===== src/rtl/cpu_run_ctrl.sv =====
// Instruction-cycle sequencer: steps the core through FETCH/DECODE/EXEC/WB,
// with free-run, debounced single-step and halt.
module cpu_run_ctrl #(
  parameter int DEBOUNCE_CYCLES = 4
) (
  input  logic       clk_sys,
  input  logic       sys_rst,
  input  logic       cpu_rst,
  input  logic       run_sw,
  input  logic       step_btn,
  input  logic       halt_req,
  input  logic       mem_busy,
  output logic       fetch_en,
  output logic       decode_en,
  output logic       exec_en,
  output logic       wb_en,
  output logic       halted,
  output logic [7:0] instr_count,
  output logic [2:0] state
);

  typedef enum logic [2:0] {
    S_IDLE   = 3'd0,
    S_FETCH  = 3'd1,
    S_DECODE = 3'd2,
    S_EXEC   = 3'd3,
    S_WB     = 3'd4,
    S_HALT   = 3'd5
  } state_t;

  localparam int CW = $clog2(DEBOUNCE_CYCLES);
  localparam logic [CW-1:0] CNT_MAX = CW'(DEBOUNCE_CYCLES - 1);

  state_t        state_q;
  state_t        state_n;
  logic          count_inc;
  logic          halt_latch;
  logic          sync1;
  logic          sync2;
  logic          deb;
  logic          deb_q;
  logic [CW-1:0] deb_cnt;
  logic          step_pulse;

  // The debouncer only obeys sys_rst so a button held across cpu_rst is not re-accepted.
  always_ff @(posedge clk_sys) begin
    if (sys_rst) begin
      sync1   <= 1'b0;
      sync2   <= 1'b0;
      deb     <= 1'b0;
      deb_q   <= 1'b0;
      deb_cnt <= '0;
    end else begin
      sync1 <= step_btn;
      sync2 <= sync1;
      deb_q <= deb;
      if (sync2 == deb) begin
        deb_cnt <= '0;
      end else if (deb_cnt == CNT_MAX) begin
        deb     <= sync2;
        deb_cnt <= '0;
      end else begin
        deb_cnt <= deb_cnt + 1'b1;
      end
    end
  end

  assign step_pulse = deb & ~deb_q;

  always_comb begin
    state_n   = state_q;
    count_inc = 1'b0;
    case (state_q)
      S_IDLE:   if (run_sw || step_pulse) state_n = S_FETCH;
      S_FETCH:  if (!mem_busy) state_n = S_DECODE;
      S_DECODE: state_n = S_EXEC;
      S_EXEC:   state_n = S_WB;
      S_WB: begin
        if (!mem_busy) begin
          count_inc = 1'b1;
          if (halt_latch)  state_n = S_HALT;
          else if (run_sw) state_n = S_FETCH;
          else             state_n = S_IDLE;
        end
      end
      S_HALT:   state_n = S_HALT;
      default:  state_n = S_IDLE;
    endcase
  end

  // Enables and halted are decoded from the next state so they are registered with it.
  always_ff @(posedge clk_sys) begin
    if (sys_rst || cpu_rst) begin
      state_q     <= S_IDLE;
      fetch_en    <= 1'b0;
      decode_en   <= 1'b0;
      exec_en     <= 1'b0;
      wb_en       <= 1'b0;
      halted      <= 1'b0;
      instr_count <= 8'd0;
      halt_latch  <= 1'b0;
    end else begin
      state_q   <= state_n;
      fetch_en  <= (state_n == S_FETCH);
      decode_en <= (state_n == S_DECODE);
      exec_en   <= (state_n == S_EXEC);
      wb_en     <= (state_n == S_WB);
      halted    <= (state_n == S_HALT);
      if (state_q == S_EXEC) halt_latch <= halt_req;
      if (count_inc) instr_count <= instr_count + 8'd1;
    end
  end

  assign state = state_q;

endmodule


===== config.mk =====
export PLATFORM = ihp-sg13g2
export DESIGN_NAME = cpu_run_ctrl
export DESIGN_NICKNAME = d
export VERILOG_FILES = /design/src/rtl/cpu_run_ctrl.sv
export SDC_FILE = /design/constraint.sdc
export NUM_CORES = 1
export LEC_CHECK = 0
export BUFFER_PORTS_ARGS = -buffer_cell sg13g2_buf_4
export CAP_MARGIN = 20
export CORE_MARGIN = 30
export CORE_UTILIZATION = 48
export DETAILED_ROUTE_END_ITERATION = 8
export GPL_ROUTABILITY_DRIVEN = 0
export GPL_TIMING_DRIVEN = 0
export PLACE_DENSITY = 0.78
export SETUP_SLACK_MARGIN = 0.2
export SYNTH_ARGS = -nofsm -noshare
export SYNTH_HDL_FRONTEND = slang
export SYNTH_SLANG_ARGS = --single-unit

===== constraint.sdc =====
create_clock -name clk_sys -period 0.9 [get_ports clk_sys]
set_input_delay 0.135 -clock clk_sys [delete_from_list [all_inputs] [get_ports clk_sys]]
set_output_delay 0.135 -clock clk_sys [all_outputs]
set_load 0.1 [all_outputs]

==> impl_metrics.py <==
metrics = {
    "detailed_routing": {
        "ant_nets": 0,
        "via_per_inst": 5.52,
        "drtPass1Iterations": 4,
        "drcViolationCount": 0,
        "drtIter0Drc": 68,
        "via_count": 1027,
        "drt_wl_total_um": 4770,
        "wire_per_inst_um": 25.7,
    },
    "final_layout": {
        "areaGrowthSynthToFinish_pct": 64.0,
        "nNetsFinal": 192,
        "final_common_cell": "buf_1",
        "final_util_pct": 82.1,
        "diodes": 0,
        "mostFrequentLayoutCells": "27 x buf_1, 23 x tiehi, 15 x buf_8, 15 x nor2_1, 12 x dfrbpq_2",
        "drive_gt1_share_pct": 36.0,
    },
    "die": {
        "n_tap_cell": 0,
        "fp.dieW_um": 123,
        "io_pins": 23,
        "core_um2": 3770,
        "fp.dieH_um": 123,
        "dieArea_um2": 15100,
        "rows": 16,
        "start_util_pct": 50.0,
    },
    "clock_tree": {
        "cts.path.max_buffers": 2,
        "cts_tree": "built",
        "ctsHoldBuffers": 0,
        "clock_latency_ns": 0.21,
        "cts_max_level": 2,
        "root_buffer": "buf_2",
        "cts.sinks": 23,
        "clk_pin_slew_worst_paths_ns": 0.08,
        "cts_buffers": 5,
    },
    "setup_path": {
        "required_ns": 0.98,
        "crit_path_end_kind": "register",
        "crit_type": "register to register",
        "cp.arrival_ns": 1.03,
        "crit_path_max_fanout": 6,
        "worstSetupStartpointType": "register",
    },
    "logic_synthesis": {
        "synth_cells": 102,
        "yosysWarningCount": 1,
        "synth_comb_area_leader": "simple AND/OR/NAND/NOR gates",
        "synthDistinctLibCells": 24,
        "ys_seq_area_share_pct": 59.7,
        "synth_compound_area_share_pct": 5.28,
        "synth-seq-cells": 23,
        "synth_area_per_cell_um2": 18.5,
        "synth_simple_gate_area_share_pct": 22.4,
        "netlist_area_um2": 1890,
        "synthMuxAreaShare_pct": 0.961,
        "synth_xor_area_share_pct": 7.69,
    },
    "timing": {
        "slew_headroom_pct": 92.0,
        "final-hold-violation-count": 0,
        "fmax_mhz": 1050,
        "drv_fanout": 0,
        "fin_setup_tns_ns": -0.310,
        "rsz0062_at_grt": "true",
        "finalWorstSetupSlack_ns": -0.0528,
        "timing.final.crit_share_pct": 106,
        "period_needed_ns": 0.953,
        "whs_ns": 0.0692,
        "fin_worst_skew_ns": 0.0185,
        "drv_slew": 0,
        "finalSetupViolCount": 11,
        "worst_pin_slew_ns": 0.200,
    },
    "place": {
        "port_buffers": 22,
        "place_hpwl_um": 2560,
    },
    "power": {
        "max-vdd-ir-drop_mv": 6.72,
        "powerDensity_nw_per_um2": 615,
        "p_leak_nw": 76.7,
    },
    "run": {
        "maxCapViolCount": 0,
    },
    "grt": {
        "grt_max_degree": 9,
        "antenna_found_initial": 0,
        "grt_pass1_vias": 936,
        "grt_pass1_wl_um": 5970,
        "grt-ovfl-total": 0,
        "grt_usage_pct": 3.54,
    },
    "outcome": {
        "violations": "setup timing",
        "outcome": "complete, but fails checks",
    },
    "worst_hold_path": {
        "hold_class": "input pin to register",
    },
}
==> sequential cells by signal, indices dropped and copies added (netlist names) <==
name,count
state,3
exec_en,1
wb_en,1
deb_q,1
halt_latch,1
sync2,1
deb,1
deb_cnt,2
decode_en,1
sync1,1
halted,1
instr_count,8
fetch_en,1
==> final timing paths <==
kind / startpoint / end / slack, ns / cells after the start
setup / recovery: state[1] / fetch_en / -0.05 / 7
setup reg to reg: state[1] / fetch_en / -0.05 / 7
hold / removal: sys_rst / deb_q / 0.07 / 2
hold reg to reg: sync1 / sync2 / 0.27 / 1
==> critical path: stages (launching register included) <==
cell	delay, ns
dfrbpq_2	0.21
buf_8	0.08
buf_16	0.07
buf_2	0.08
nor2_2	0.06
a22oi_1	0.13
buf_1	0.11
nor4_2	0.09
==> layer usage <==
metal | part of all wire [%] | vias up | global-route usage (%) | wire, µm
Metal5 | 0 | - | 0 | 0
Metal3 | 40 | 32 | 4.94 | 1890
Metal4 | 2.4 | 0 | 0 | 115
Metal1 | - | 500 | - | -
Metal2 | 58 | 495 | 9.77 | 2770
==> power breakdown <==
| group | switching (W) | total, W | internal [W] |
|---|---|---|---|
| clock network | 0.000227 | 0.000366 | 0.000139 |
| logic | 0.0000847 | 0.000149 | 0.0000640 |
| registers | 0.00000600 | 0.00139 | 0.00138 |
==> cells by family (layout without fill, tap and decap cells) <==
family / count (synthesis) / count (layout)
xor+xnor: 10 / 10
simple gates: 49 / 49
flops: 23 / 23
buf+inv: 8 / 70
compound gates: 10 / 10
mux: 1 / 1
other cells: 1 / 23
==> Yosys cell counts <==
cell type / count / area share, %
nand2b_1: 1 / 0.48
or2_1: 2 / 0.96
nand2b_2: 1 / 0.77
xnor2_1: 7 / 5.4
tiehi: 1 / 0.38
nor3_1: 4 / 1.9
dfrbpq_1: 23 / 60
buf_1: 2 / 0.77
xor2_1: 3 / 2.3
a21o_1: 2 / 1.3
mux2_1: 1 / 0.96
nand2_1: 3 / 1.2
nand3_1: 3 / 1.4
nor2_1: 20 / 7.7
buf_8: 1 / 1.2
nor2b_1: 6 / 2.9
buf_2: 1 / 0.48
a21oi_1: 3 / 1.4
nor4_1: 5 / 2.9
nand4_1: 3 / 1.7
o21ai_1: 4 / 1.9
and2_1: 1 / 0.48
a22oi_1: 1 / 0.57
inv_1: 4 / 1.2
==> stage by stage <==
stage                     area (µm²)  worst slack, ns  total power, W  instances
after floorplan                 2080           -0.135         0.00148        124
after detailed placement        2430           -0.166         0.00152        149
after global placement          2400         -0.00996         0.00152        146
final                           3100          -0.0528         0.00190        186
after global routing            3100           -0.123         0.00195        186
after CTS                       2890          -0.0292         0.00188        173
==> timing repair <==
action	in CTS	in global routing
resized for setup	34	13
endpoints found under the setup margin	29	32
setup buffers	16	13
pin swaps	16	9
==> cell type report <==
class	count	area, µm²
multi-input cells	70	775
tie cells	23	167
fillers	125	677
clock buffers	7	59.9
repair buffers	54	871
flip-flops and latches	23	1150
plain buffers	4	47.2
inverters	4	23.6
clock inverters	1	5.44
Power figures use the tool's default switching activity.
